File: config.mk
export PLATFORM = ihp-sg13g2
export DESIGN_NAME = alu_oper_arbiter
export DESIGN_NICKNAME = d
export VERILOG_FILES = /design/src/rtl/alu_oper_arbiter_pkg.sv /design/src/rtl/dma_beat_counter.sv /design/src/rtl/alu_oper_arbiter.sv
export SDC_FILE = /design/constraint.sdc
export NUM_CORES = 1
export LEC_CHECK = 0
export BUFFER_PORTS_ARGS = -buffer_cell sg13g2_buf_1
export CAP_MARGIN = 15
export CORE_AREA = 18 18 81 84
export DETAILED_ROUTE_END_ITERATION = 6
export DIE_AREA = 0 0 99 102
export GPL_ROUTABILITY_DRIVEN = 1
export GPL_TIMING_DRIVEN = 0
export PLACE_DENSITY_LB_ADDON = 0.15
export RECOVER_POWER = 100
export SYNTH_ARGS = -nofsm -noshare
export SYNTH_HDL_FRONTEND = slang
export SYNTH_SLANG_ARGS = --single-unit
File: constraint.sdc
create_clock -name clk -period 3.9 [get_ports clk]
set_clock_uncertainty 0.2 [all_clocks]
set_input_delay 0 -clock clk [delete_from_list [all_inputs] [get_ports clk]]
set_output_delay 0 -clock clk [all_outputs]
set_load 0.02 [all_outputs]
File: src/rtl/alu_oper_arbiter_pkg.sv
// alu_oper_arbiter_pkg: FSM state encoding, operand-B select codes and burst-length helper.
package alu_oper_arbiter_pkg;
  localparam logic [1:0] ST_IDLE      = 2'd0;
  localparam logic [1:0] ST_CPU_OP    = 2'd1;
  localparam logic [1:0] ST_DMA_BURST = 2'd2;
  localparam logic [1:0] SEL_D0B   = 2'b00;
  localparam logic [1:0] SEL_SIMM  = 2'b01;
  localparam logic [1:0] SEL_ZIMM  = 2'b10;
  localparam logic [1:0] SEL_DESPL = 2'b11;
  function automatic logic [7:0] beats(input logic [7:0] len);
    return (len == 8'd0) ? 8'd1 : len;
  endfunction
endpackage

File: src/rtl/dma_beat_counter.sv
// dma_beat_counter: loadable 8-bit down-counter flagging the final DMA beat.
module dma_beat_counter
  import alu_oper_arbiter_pkg::*;
(
  input  logic       clk,
  input  logic       reset,
  input  logic       load_i,
  input  logic [7:0] len_i,
  input  logic       dec_i,
  output logic       last_o
);
  logic [7:0] cnt_q, cnt_d;
  always_comb cnt_d = load_i ? beats(len_i) : (dec_i && cnt_q != 8'd0) ? cnt_q - 8'd1 : cnt_q;
  always_ff @(posedge clk) cnt_q <= reset ? 8'd0 : cnt_d;
  assign last_o = cnt_q == 8'd1;
endmodule

File: src/rtl/alu_oper_arbiter.sv
// alu_oper_arbiter: CPU/DMA arbiter for the ALU operand-B path with DMA starvation guard.
module alu_oper_arbiter
  import alu_oper_arbiter_pkg::*;
#(
  parameter int         STARVE_LIMIT = 4,
  parameter logic [1:0] DMA_SEL      = SEL_ZIMM
) (
  input  logic       clk,
  input  logic       reset,
  input  logic       cpu_req,
  input  logic [1:0] cpu_sel,
  input  logic       dma_req,
  input  logic [7:0] dma_len,
  output logic       cpu_gnt,
  output logic       dma_gnt,
  output logic [1:0] sel_OperaB,
  output logic       dma_done,
  output logic       busy
);
  localparam logic [3:0] LIM = 4'(STARVE_LIMIT);
  logic [1:0] state_q, state_d, sel_q, sel_d;
  logic [3:0] wait_q, wait_d;
  logic       last, arb, take_dma, take_cpu;
  always_comb begin
    arb      = state_q != ST_DMA_BURST || last;
    take_dma = arb && dma_req && (!cpu_req || wait_q == LIM);
    take_cpu = arb && cpu_req && !take_dma;
    state_d  = take_dma ? ST_DMA_BURST : take_cpu ? ST_CPU_OP : arb ? ST_IDLE : state_q;
    sel_d    = state_d == ST_DMA_BURST ? DMA_SEL : take_cpu ? cpu_sel : SEL_D0B;
    // a cycle counts as waiting only when DMA asked and was not granted next cycle
    wait_d   = (take_dma || !dma_req) ? 4'd0 :
               (state_d != ST_DMA_BURST && wait_q < LIM) ? wait_q + 4'd1 : wait_q;
  end
  always_ff @(posedge clk) begin
    state_q <= reset ? ST_IDLE : state_d;
    sel_q   <= reset ? SEL_D0B : sel_d;
    wait_q  <= reset ? 4'd0 : wait_d;
  end
  dma_beat_counter u_cnt (
    .clk    (clk),
    .reset  (reset),
    .load_i (take_dma),
    .len_i  (dma_len),
    .dec_i  (dma_gnt),
    .last_o (last)
  );
  assign cpu_gnt    = state_q == ST_CPU_OP;
  assign dma_gnt    = state_q == ST_DMA_BURST;
  assign sel_OperaB = sel_q;
  assign dma_done   = dma_gnt & last;
  assign busy       = cpu_gnt | dma_gnt;
endmodule

Yosys cells after proc, flatten, opt, wreduce, memory -nomap -nowiden
Index checks and enable logic that the tools add are counted.
- output and inout bits: 6
- input port bits: 14
- register bits: 16
- word-level logic and storage cells: 43
- bitwise gates (word level): 3
- multiplexer cells: 8
- equality and inequality tests: 7
- reductions and logical operators: 17
- add/subtract/negate cells: 2
- magnitude comparators: 1
- operator list (operator ; count):
    $mux W8 ; 3
    $mux W2 ; 5
    $eq A8 B1 Y1 const B ; 1
    $logic_not A8 Y1 ; 1
    $reduce_bool A8 Y1 ; 1
    $sub A8 B1 Y8 const B ; 1
    $logic_and A1 B1 Y1 ; 6
    $add A4 B1 Y4 const B ; 1
    $eq A2 B2 Y1 const B ; 2
    $eq A4 B3 Y1 const B ; 1
    $lt A4 B3 Y1 const B ; 1
    $ne A2 B2 Y1 const B ; 2
    $logic_not A1 Y1 ; 3
    $logic_or A1 B1 Y1 ; 3
    $reduce_or A3 Y1 ; 1
    $eq A2 B1 Y1 const B ; 1
    $reduce_bool A2 Y1 ; 1
    $reduce_or A2 Y1 ; 1
    $and A1 B1 Y1 ; 1
    $not A1 Y1 ; 1
    $or A1 B1 Y1 ; 1

Longest topological paths before layout
Gate-level depths: netlist (run 1).
- depth after elaboration: 10
- depth in mapped cells: 7
- mapped depth without buffers: 5

By module
A second synthesis (run 1) with hierarchy kept.
- cells, all modules: 109
- area, all modules: 1680.1 um^2
- by module, submodules not included (module ; times used ; cells an instance ; sequential area each (um^2) ; area an instance (um^2)):
    dma_beat_counter ; 1 ; 61 ; 391.9 ; 925.3
    alu_oper_arbiter ; 1 ; 48 ; 391.9 ; 754.8

Worst setup path before layout (run 1)
No wires, ideal clock.
- kind: flip-flop to flip-flop
- from: register u_cnt.cnt_q[5]
- to: register u_cnt.cnt_q[3]
- stages on the path, launching flop included: 8
- data arrival time: 1.024 ns
- path buffers: 2
- required time: 3.562 ns
- period minus slack after synthesis: 1.362 ns
- library setup time: 0.138 ns
- slack: 2.538 ns
- path through: dfrbpq_1 > nor4_2 > nand3_1 > a221oi_1 > buf_2 > buf_8 > nor2b_2 > a221oi_1
- cells in the longest elaborated chain, start to end: 5
- elaborated cells between the ends (all ways): 8
- those cells by class: eq/ne: 1; mux: 1; reduce/logical: 6
- ends and longest elaborated chain (what ; RTL line ; RTL):
    start, declared ; dma_beat_counter.sv:12 ; logic [7:0] cnt_q, cnt_d;
    start signal, assigned ; dma_beat_counter.sv:14 ; always_ff @(posedge clk) cnt_q <= reset ? 8'd0 : cnt_d;
    $eq A8 B1 Y1 ; dma_beat_counter.sv:15 ; assign last_o = cnt_q == 8'd1;
    $logic_or A1 B1 Y1 ; alu_oper_arbiter.sv:25 ; arb = state_q != ST_DMA_BURST || last;
    $logic_and A1 B1 Y1 (2 in series) ; alu_oper_arbiter.sv:26 ; take_dma = arb && dma_req && (!cpu_req || wait_q == LIM);
    $mux W8 / $reduce_bool A2 Y1 (equally long branches) ; n/a ;
Parallel ways exist; a longest one is shown, timed or not.
A chain may end at the register's enable or synchronous reset.

Final worst setup path (run 1)
- from: register u_cnt.cnt_q[5]
- to: register wait_q[2]
- cells in the longest elaborated chain, start to end: 10
- elaborated cells between the ends (all ways): 14
- those cells by class: eq/ne: 2; mux: 3; reduce/logical: 9
- ends and longest elaborated chain (what ; RTL line ; RTL):
    $eq A8 B1 Y1 * ; dma_beat_counter.sv:15 ;
    $logic_or A1 B1 Y1 * ; alu_oper_arbiter.sv:25 ;
    $logic_and A1 B1 Y1 (2 in series) ; alu_oper_arbiter.sv:26 ;
    $logic_not A1 Y1 ; alu_oper_arbiter.sv:27 ; take_cpu = arb && cpu_req && !take_dma;
    $logic_and A1 B1 Y1 ; alu_oper_arbiter.sv:27 ;
    $mux W2 (2 in series) ; alu_oper_arbiter.sv:28 ; state_d = take_dma ? ST_DMA_BURST : take_cpu ? ST_CPU_OP : arb ? ST_IDLE : state_q;
    $ne A2 B2 Y1 ; alu_oper_arbiter.sv:32 ; (state_d != ST_DMA_BURST && wait_q < LIM) ? wait_q + 4'd1 : wait_q;
    $logic_and A1 B1 Y1 ; alu_oper_arbiter.sv:32 ;
    end signal, assigned ; alu_oper_arbiter.sv:37 ; wait_q <= reset ? 4'd0 : wait_d;
    end, declared ; alu_oper_arbiter.sv:22 ; logic [3:0] wait_q, wait_d;
Every way passes the cells marked *; elsewhere a longest branch is shown, timed or not.

==> results of run 1 <==
worst paths after layout:
kind                    end  slack [ns]  cells after the start
setup / recovery  wait_q[2]        1.59                      8
hold reg to reg   wait_q[3]         0.1                      2
setup reg to reg  wait_q[2]        1.59                      8
hold / removal    wait_q[3]         0.1                      2
cells in the final DEF (no fill, tap or decap), drive strengths merged:
cell          n
a21o          3
a21oi        10
a221oi        2
a22oi         1
and2          5
and3          1
buf          29
dfrbpq       16
dlygate4sd2   1
dlygate4sd3  21
inv           9
nand2         1
nand2b        5
nand3         4
nand3b        1
nor2          7
nor2b         8
nor3         13
nor4          5
o21ai         5
or2           4
or3           3
or4           1
tiehi        16
xnor2         1
xor2          1
state kept, by name (all words and copies together) (netlist names):
signal and cells:
sel_OperaB 2, state_q 2, u_cnt.cnt_q 8, wait_q 4
worst max-delay path: cells and delay by family (launching register included):
| kind | cells | cell delay, ns |
|---|---|---|
| AOI/OAI and AO/OA | 2 | 0.22 |
| and+or+nand+nor | 3 | 0.59 |
| buffers and inverters | 3 | 0.95 |
| DFF | 1 | 0.23 |
synth_stat cells (all sizes together):
| master | n |
|---|---|
| nor3 | 13 |
| a221oi | 2 |
| and3 | 1 |
| nand2b | 5 |
| xor2 | 1 |
| nor4 | 5 |
| a21oi | 10 |
| and2 | 5 |
| dfrbpq | 16 |
| inv | 9 |
| o21ai | 5 |
| buf | 3 |
| dlygate4sd2 | 1 |
| nor2b | 8 |
| nand3b | 1 |
| or4 | 1 |
| nor2 | 7 |
| or2 | 4 |
| tiehi | 1 |
| nand3 | 4 |
| xnor2 | 1 |
| a22oi | 1 |
| a21o | 3 |
| nand2 | 1 |
| or3 | 3 |
kinds of logic after synthesis:
logic type	after synthesis	share of synthesized area
simple gates	58	0.334
compound gates	21	0.125
flops	16	0.458
buf+inv	13	0.0615
xor+xnor	2	0.0170
other cells	1	0.00424
final cells by class:
class / count / area [um2]
Timing Repair Buffer: 42 / 486
Clock buffer: 5 / 45.4
Tie cell: 16 / 116
Buffer: 4 / 45.4
Sequential cell: 16 / 784
Fill cell: 219 / 1680
Inverter: 9 / 49.0
Multi-Input combinational cell: 81 / 804
metal layers:
metal / vias to the layer above / GRT usage
Metal1: 506 / -
Metal5: - / 0
Metal3: 10 / 0.0814
Metal2: 398 / 0.114
Metal4: 0 / 0
power by group:
part	switching (uW)	internal, uW	total [uW]
Combinational	30.1	34.8	64.9
Sequential	6.43	235	241
Clock	34.9	25.3	60.3
Total	71.4	295	366
through the flow:
stage                     total power, uW   util  setup WS (ns)
after floorplan                       283      -           2.54
after global placement                297  0.488           2.36
after detailed placement              298  0.494           2.18
after CTS                             370  0.586           1.70
after global routing                  383  0.581           1.49
final                                 366  0.581           1.59
==> results.txt, run 1 <==
----------------------------------------------------
[Global route]
  Overall track demand over capacity in global routing ... 0.0481
  Number of global-route vias before repair ... 956
  Maximum number of pins on one net before global-route repair ... 9
  Antenna violations before repair ... 0
  First-pass GRT wire length ... about 5.3 mm
  Overflow after GRT ... 0

[Power and ir drop]
  P per Cell Area ... 157 mW/mm2
  Worst IR Drop VDD ... 1.08 mV
  Leakage power figure ... approximately 0.12 uW

[Place]
  Detailed-placement wirelength estimate ... 2.38 mm
  Buffers added on ports ... 19
  Final estimated routing congestion in global placement ... 0.492
  Post-detailed-placement cell area ... between 0.0015 and 0.002 mm2
  Inst Count DP ... approximately 150

[Routing]
  Max Used Layer ... Metal4
  DR WL/cell ... about 19 um
  Routed length on Metal2 ... between 1.5 and 2 mm
  Remaining routing DRC violations ... 0
  Metal4 wire length ... around 50 um
  Amount of wire on Metal3 after detailed routing ... about 1.5 mm
  Wirelength, routed ... around 3.3 mm
  DR vias/cell ... 5.28
  Via count ... approximately 910
  Iteration-0 DRC Markers ... 72
  First-pass detailed-route iteration total ... 4
  Antenna Violating Nets Remaining ... 0

[Worst setup path]
  Worst reg2reg path startpoint ... u_cnt.cnt_q[5]
  Critical path launch point type ... flip-flop
  Data required, critical path ... around 3.8 ns
  Maximum net fanout on the critical path ... 7
  CP cell instances ... nor4_1, nand3_1, a221oi_1, buf_1, or3_2, dlygate4sd3_1, a21oi_1, dlygate4sd3_1
  Cell with the largest stage delay on the worst path ... sg13g2_dlygate4sd3_1
  CP peak stage delay ... ~0.40 ns
  Most frequent CP cell ... sg13g2_dlygate4sd3_1
  CP Capture Type ... flip-flop
  Critical Path Start ... u_cnt.cnt_q[5]
  Classification of the worst setup path ... reg -> reg
  Data arrival time of the critical path ... between 2 and 2.5 ns

[Cells and area]
  Post-route standard cell area excluding fillers ... roughly 0.0023 mm2
  Count of placed standard cells in the final layout, fillers left out ... about 170
  Final antenna diode count ... 0
  Area Overhead vs Synth ... 36.2%
  NumNets Final ... about 190
  Share of final-layout standard cells stronger than drive strength 1 ... 0.0578

[Timing]
  Slew Limit Fails ... 0
  RSZ-0062 raised after global routing ... false
  Minimum period implied by the final worst setup slack ... about 2.3 ns
  Worst Tran Pin Value ... between 0.2 and 0.25 ns
  Total setup violations reported at the end of the flow ... 0
  Achievable frequency ... roughly 430 MHz
  Number of max-fanout violations in the final report ... 0
  Summed negative setup slack over all endpoints ... 0 ns
  Worst hold slack after final layout ... about 0.1 ns
  Hold Vio Cnt, Final ... 0
  Worst relative slew slack ... 0.914
  Final period util ... 0.593

[Synth]
  Count of mapped cells out of synthesis ... 111
  Synthesized flop and latch total ... 16
  Top cell type by total area after synthesis ... sg13g2_dfrbpq_1
  Yosys Warn Count ... 1
  Post-synthesis instance area ... 0.00171 mm2
  Area share of the leading cell type in the synthesized netlist ... 0.458
  Post-Syn Area per Cell ... around 15 um2
  Post-synthesis sequential area ratio ... 0.458
  Top area cells in the synthesized netlist ... sg13g2_dfrbpq_1 46%, sg13g2_nor3_1 6.4%, sg13g2_a21oi_1 5.3%, sg13g2_nor2b_1 3.7%, sg13g2_nor2_1 3.0%
  Count of cell types in the netlist ... 33

[Hold path]
  Tightest Hold Check Type ... reg -> reg
  Hold Path Origin ... wait_q[3]

[CTS]
  Clk Latency, worst-skew pair ... 0.19 ns
  Number of buffers added by the clock tree synthesis step ... 5
  Clock sink total ... 16
  Gates resized, CTS repair ... 0
  Clock Path Buffers ... 2
  Post-CTS setup-driven buffer insertion count ... 0
  CTS H-Tree Depth ... 2
  Clock-pin slew on the worst setup and hold paths ... 0.05 ns
  Hold buffer count at cts ... 20
  CTS tree ... built
  Root Buffer Master ... sg13g2_buf_2

[Job]
  Max-cap check violation count ... 0

[Floorplan]
  DIE WIDTH ... ~99 um
  Standard-cell rows ... 17
  Effective utilization at floorplan ... 0.427
  Floorplan die height ... around 100 um
  Total Die Area ... 0.0101 mm2
  Count of inserted tapcells ... 0
  Core Area ... ~0.004 mm2
  Number of ports placed on the die boundary ... 20

[Outcome]
  Status ... completed

----------------------------------------------------
(Power assumes the default switching activity.)
==> inputs of run 2 (changes only) <==
Clock period 3.9 ns to 2.4 ns, I/O delays scaled along.
==> results.txt, run 2 (synthesis results as in run 1) <==
----------------------------------------------------
[Outcome]
  Status ... completed

[Cells and area]
  Number of flip-flops in the largest register ... 8
  Register with the most flip-flops ... u_cnt.cnt_q
  Filler Cell Count ... roughly 220
  Most used cells in the layout excluding fill and tap cells ... 24 x sg13g2_buf_1, 20 x sg13g2_dlygate4sd3_1, 16 x sg13g2_dfrbpq_1, 16 x sg13g2_tiehi, 12 x sg13g2_nor3_1
  Count of placed standard cells in the final layout, fillers left out ... ~170
  Share of final-layout standard cells stronger than drive strength 1 ... 0.0636
  Leading cell type in the layout, fill and taps excluded ... sg13g2_buf_1
  Final antenna diode count ... 0
  Post-route standard cell area excluding fillers ... 0.00232 mm2
  Area Overhead vs Synth ... 35.7%
  Multi-input logic area ... 804 um2
  NumNets Final ... between 150 and 200
  Top flop regs ... u_cnt.cnt_q: 8 flops, wait_q: 4 flops
  Storage cell area ... 784 um2

[Timing]
  Worst Tran Pin Value ... 0.216 ns
  Summed negative setup slack over all endpoints ... 0 ns
  Hold Vio Cnt, Final ... 0
  Number of max-fanout violations in the final report ... 0
  Slew Limit Fails ... 0
  Minimum period implied by the final worst setup slack ... roughly 2.3 ns
  RSZ-0062 raised after global routing ... false
  Worst relative slew slack ... 0.914
  Achievable frequency ... around 440 MHz
  Total setup violations reported at the end of the flow ... 0
  Final period util ... 0.942

[Power and ir drop]
  P per Cell Area ... ~260 mW/mm2
  Leakage power figure ... about 0.12 uW
  Worst IR Drop VDD ... 1.75 mV
  Total power consumption of the routed design ... between 500 and 600 uW

[Hold path]
  Tightest Hold Check Type ... reg -> reg

[Global route]
  Overall track demand over capacity in global routing ... 0.0481
  Maximum number of pins on one net before global-route repair ... 9
  Number of global-route vias before repair ... about 960
  Overflow after GRT ... 0
  First-pass GRT wire length ... about 5.3 mm
  Antenna violations before repair ... 0

[CTS]
  Clock Path Buffers ... 2
  Hold buffer count at cts ... 20
  Clock sink total ... 16
  Root Buffer Master ... sg13g2_buf_2
  Gates resized, CTS repair ... 0
  Clk Latency, worst-skew pair ... about 0.19 ns
  Clock-pin slew on the worst setup and hold paths ... 0.05 ns
  Number of buffers added by the clock tree synthesis step ... 5
  CTS H-Tree Depth ... 2
  Post-CTS setup-driven buffer insertion count ... 0
  CTS tree ... built

[Routing]
  DR vias/cell ... between 5 and 6
  Via count ... 905
  Remaining routing DRC violations ... 0
  Antenna Violating Nets Remaining ... 0
  Iteration-0 DRC Markers ... 68
  First-pass detailed-route iteration total ... 4
  DR WL/cell ... 18.7 um
  Wirelength, routed ... approximately 3.2 mm

[Floorplan]
  Standard-cell rows ... 17
  Number of ports placed on the die boundary ... 20
  DIE WIDTH ... approximately 100 um
  Total Die Area ... about 0.010 mm2
  Count of inserted tapcells ... 0
  Core Area ... 0.00401 mm2
  Effective utilization at floorplan ... 0.427
  Floorplan die height ... just over 100 um

[Place]
  Buffers added on ports ... 19
  Inst Count DP ... 148
  Detailed-placement wirelength estimate ... roughly 2.4 mm
  Post-detailed-placement cell area ... 0.00198 mm2
  Final estimated routing congestion in global placement ... about 0.49

[Worst setup path]
  Critical path launch point type ... flip-flop
  Data required, critical path ... 2.27 ns
  Maximum net fanout on the critical path ... 7
  Classification of the worst setup path ... reg -> reg
  CP Capture Type ... flip-flop
  Data arrival time of the critical path ... ~2.1 ns

[Job]
  Max-cap check violation count ... 0

----------------------------------------------------
run 2: power by group:
part / internal (uW) / switching (uW)
sequential: 381 / 10.4
combinational: 56.0 / 49.0
clock: 41.2 / 56.9
total: 479 / 116
run 2: final cells by class:
class	instances	area share
Multi-Input combinational cell	81	0.346
Sequential cell	16	0.338
Timing Repair Buffer	42	0.209
Tie cell	16	0.0500
Inverter	9	0.0211
Clock buffer	5	0.0195
Buffer	4	0.0164
run 2: path summary, 6_finish.rpt:
check,endpoint,from,depth (start not counted),slack [ns]
setup / recovery,wait_q[2],u_cnt.cnt_q[5],8,0.14
setup reg to reg,wait_q[2],u_cnt.cnt_q[5],8,0.14
hold / removal,wait_q[3],wait_q[3],2,0.1
hold reg to reg,wait_q[3],wait_q[3],2,0.1
run 2: layer usage:
layer	track usage	wire, um
Metal4	0	48
Metal2	0.114	1730
Metal5	0	0
Metal3	0.0814	1460
run 2: critical path, cell delays in order (launching register included):
cell and delay, ns:
sg13g2_dfrbpq_1 0.23, sg13g2_nor4_1 0.21, sg13g2_nand3_1 0.25, sg13g2_a221oi_1 0.17, sg13g2_buf_2 0.15, sg13g2_or3_2 0.10, sg13g2_dlygate4sd3_1 0.40, sg13g2_a21oi_1 0.05
sg13g2_dlygate4sd3_1 0.37
run 2: metrics by stage:
stage	hold slack [ns]	util	setup slack, ns
3_3_place_gp	-0.0432	0.488	0.863
4_1_cts	0.106	0.586	0.197
5_1_grt	0.136	0.579	0.0526
3_5_place_dp	-0.0423	0.494	0.683
2_1_floorplan	-0.139	-	1.04
6_report	0.0998	0.579	0.139
==> inputs of run 3 (changes only) <==
Settings changed: CORE_AREA 18 18 81 84 to 25 25 88 91, DIE_AREA 0 0 99 102 to 0 0 113 116.
Clock period 2.4 ns to 2.72 ns, I/O delays scaled along.
==> results.txt, run 3 (synthesis results as in run 1) <==
----------------------------------------------------
[Cells and area]
  Post-route standard cell area excluding fillers ... between 0.002 and 0.0025 mm2
  Storage cell area ... a little under 800 um2
  Multi-input logic area ... 804 um2
  Filler Cell Count ... about 230
  Share of final-layout standard cells stronger than drive strength 1 ... 0.0578
  Leading cell type in the layout, fill and taps excluded ... sg13g2_buf_1
  Number of flip-flops in the largest register ... 8
  Final antenna diode count ... 0
  Area Overhead vs Synth ... 36.2%
  NumNets Final ... roughly 190
  Top flop regs ... u_cnt.cnt_q: 8 flops, wait_q: 4 flops
  Register with the most flip-flops ... u_cnt.cnt_q
  Most used cells in the layout excluding fill and tap cells ... 24 x sg13g2_buf_1, 21 x sg13g2_dlygate4sd3_1, 16 x sg13g2_dfrbpq_1, 16 x sg13g2_tiehi, 12 x sg13g2_nor3_1

[Place]
  Detailed-placement wirelength estimate ... 2.57 mm
  Buffers added on ports ... 19
  Final estimated routing congestion in global placement ... a little under 0.5
  Post-Place Setup Slack ... 0.951 ns
  Post-detailed-placement cell area ... roughly 0.0020 mm2

[Global route]
  Number of global-route vias before repair ... 964
  Maximum number of pins on one net before global-route repair ... 9
  Overall track demand over capacity in global routing ... 0.0398
  First-pass GRT wire length ... roughly 5.7 mm
  Overflow after GRT ... 0
  Antenna violations before repair ... 0

[Worst setup path]
  Critical path launch point type ... flip-flop
  Data required, critical path ... 2.59 ns
  Classification of the worst setup path ... reg -> reg
  Maximum net fanout on the critical path ... 7
  CP Capture Type ... flip-flop
  Data arrival time of the critical path ... 2.19 ns

[Timing]
  Hold Vio Cnt, Final ... 0
  Worst setup margin ... roughly 0.40 ns
  Summed negative setup slack over all endpoints ... 0 ns
  Worst hold slack after final layout ... around 0.10 ns
  Minimum period implied by the final worst setup slack ... 2.32 ns
  Final period util ... 0.853
  Worst Tran Pin Value ... 0.215 ns
  RSZ-0062 raised after global routing ... false
  Worst relative slew slack ... 0.914
  Slew Limit Fails ... 0
  Total setup violations reported at the end of the flow ... 0
  Number of max-fanout violations in the final report ... 0
  Achievable frequency ... roughly 430 MHz

[CTS]
  Gates resized, CTS repair ... 0
  CTS H-Tree Depth ... 2
  Root Buffer Master ... sg13g2_buf_2
  Number of buffers added by the clock tree synthesis step ... 5
  Post-CTS setup-driven buffer insertion count ... 0
  Hold buffer count at cts ... 20
  CTS tree ... built
  Clk Latency, worst-skew pair ... 0.19 ns
  Clock Path Buffers ... 2
  Clock sink total ... 16
  Clock-pin slew on the worst setup and hold paths ... around 0.05 ns

[Routing]
  DR vias/cell ... ~5.3
  Via count ... 913
  Antenna Violating Nets Remaining ... 0
  DR WL/cell ... 20.4 um
  Wirelength, routed ... around 3.5 mm
  First-pass detailed-route iteration total ... 4
  Iteration-0 DRC Markers ... 53
  Remaining routing DRC violations ... 0

[Power and ir drop]
  Leakage power figure ... approximately 0.12 uW
  Worst IR Drop VDD ... around 1.5 mV
  P per Cell Area ... between 200 and 250 mW/mm2
  Total power consumption of the routed design ... around 530 uW

[Floorplan]
  Count of inserted tapcells ... 0
  Floorplan die height ... 116 um
  Effective utilization at floorplan ... 0.427
  Number of ports placed on the die boundary ... 20
  Total Die Area ... 0.0131 mm2
  DIE WIDTH ... between 100 and 150 um
  Core Area ... approximately 0.004 mm2
  Standard-cell rows ... 17

[Job]
  Max-cap check violation count ... 0

[Outcome]
  Status ... completed

[Hold path]
  Tightest Hold Check Type ... reg -> reg

----------------------------------------------------
==> run 3: changes by cell type in the layout (fill, tap and decap cells not counted), sizes merged <==
cell	delta
buf	-1
dlygate4sd3	+1
==> run 3: cell type report <==
| cell class | count | area share |
|---|---|---|
| Tie cell | 16 | 0.0498 |
| Inverter | 9 | 0.0210 |
| Timing Repair Buffer | 42 | 0.209 |
| Clock buffer | 5 | 0.0195 |
| Buffer | 4 | 0.0195 |
| Sequential cell | 16 | 0.336 |
| Multi-Input combinational cell | 81 | 0.345 |
==> run 3: worst max-delay path, cell delays in order (launching register included) <==
cell and delay (ns):
sg13g2_dfrbpq_1 0.23, sg13g2_nor4_1 0.21, sg13g2_nand3_1 0.25, sg13g2_a221oi_1 0.18, sg13g2_buf_1 0.19, sg13g2_or3_2 0.13, sg13g2_dlygate4sd3_1 0.40, sg13g2_a21oi_1 0.04
sg13g2_dlygate4sd3_1 0.37
==> run 3: power by group <==
group	switching, uW	total, uW	internal, uW
clock	53.5	90.0	36.4
sequential	9.40	346	336
combinational	43.7	93.6	49.9
total	107	529	423
==> run 3: final timing paths <==
kind	start	to	slack (ns)	depth (start not counted)
worst min register to register	wait_q[3]	wait_q[3]	0.10	2
worst max register to register	u_cnt.cnt_q[5]	wait_q[2]	0.40	8
worst min-delay path	wait_q[3]	wait_q[3]	0.10	2
worst max-delay path	u_cnt.cnt_q[5]	wait_q[2]	0.40	8
==> run 3: metrics by stage <==
stage | utilization | instances
5_1_grt | 0.581 | 173
2_1_floorplan | - | 126
3_3_place_gp | 0.488 | 145
6_report | 0.581 | 173
4_1_cts | 0.586 | 173
3_5_place_dp | 0.494 | 148
==> run 3: layer usage <==
metal   vias up  part of all wire  wire, um  track usage
Metal3        8              0.44      1540       0.0633
Metal1      504                 -         -            -
Metal5        -                 0         0            0
Metal4        0             0.010        36            0
Metal2      401              0.55      1950       0.0995
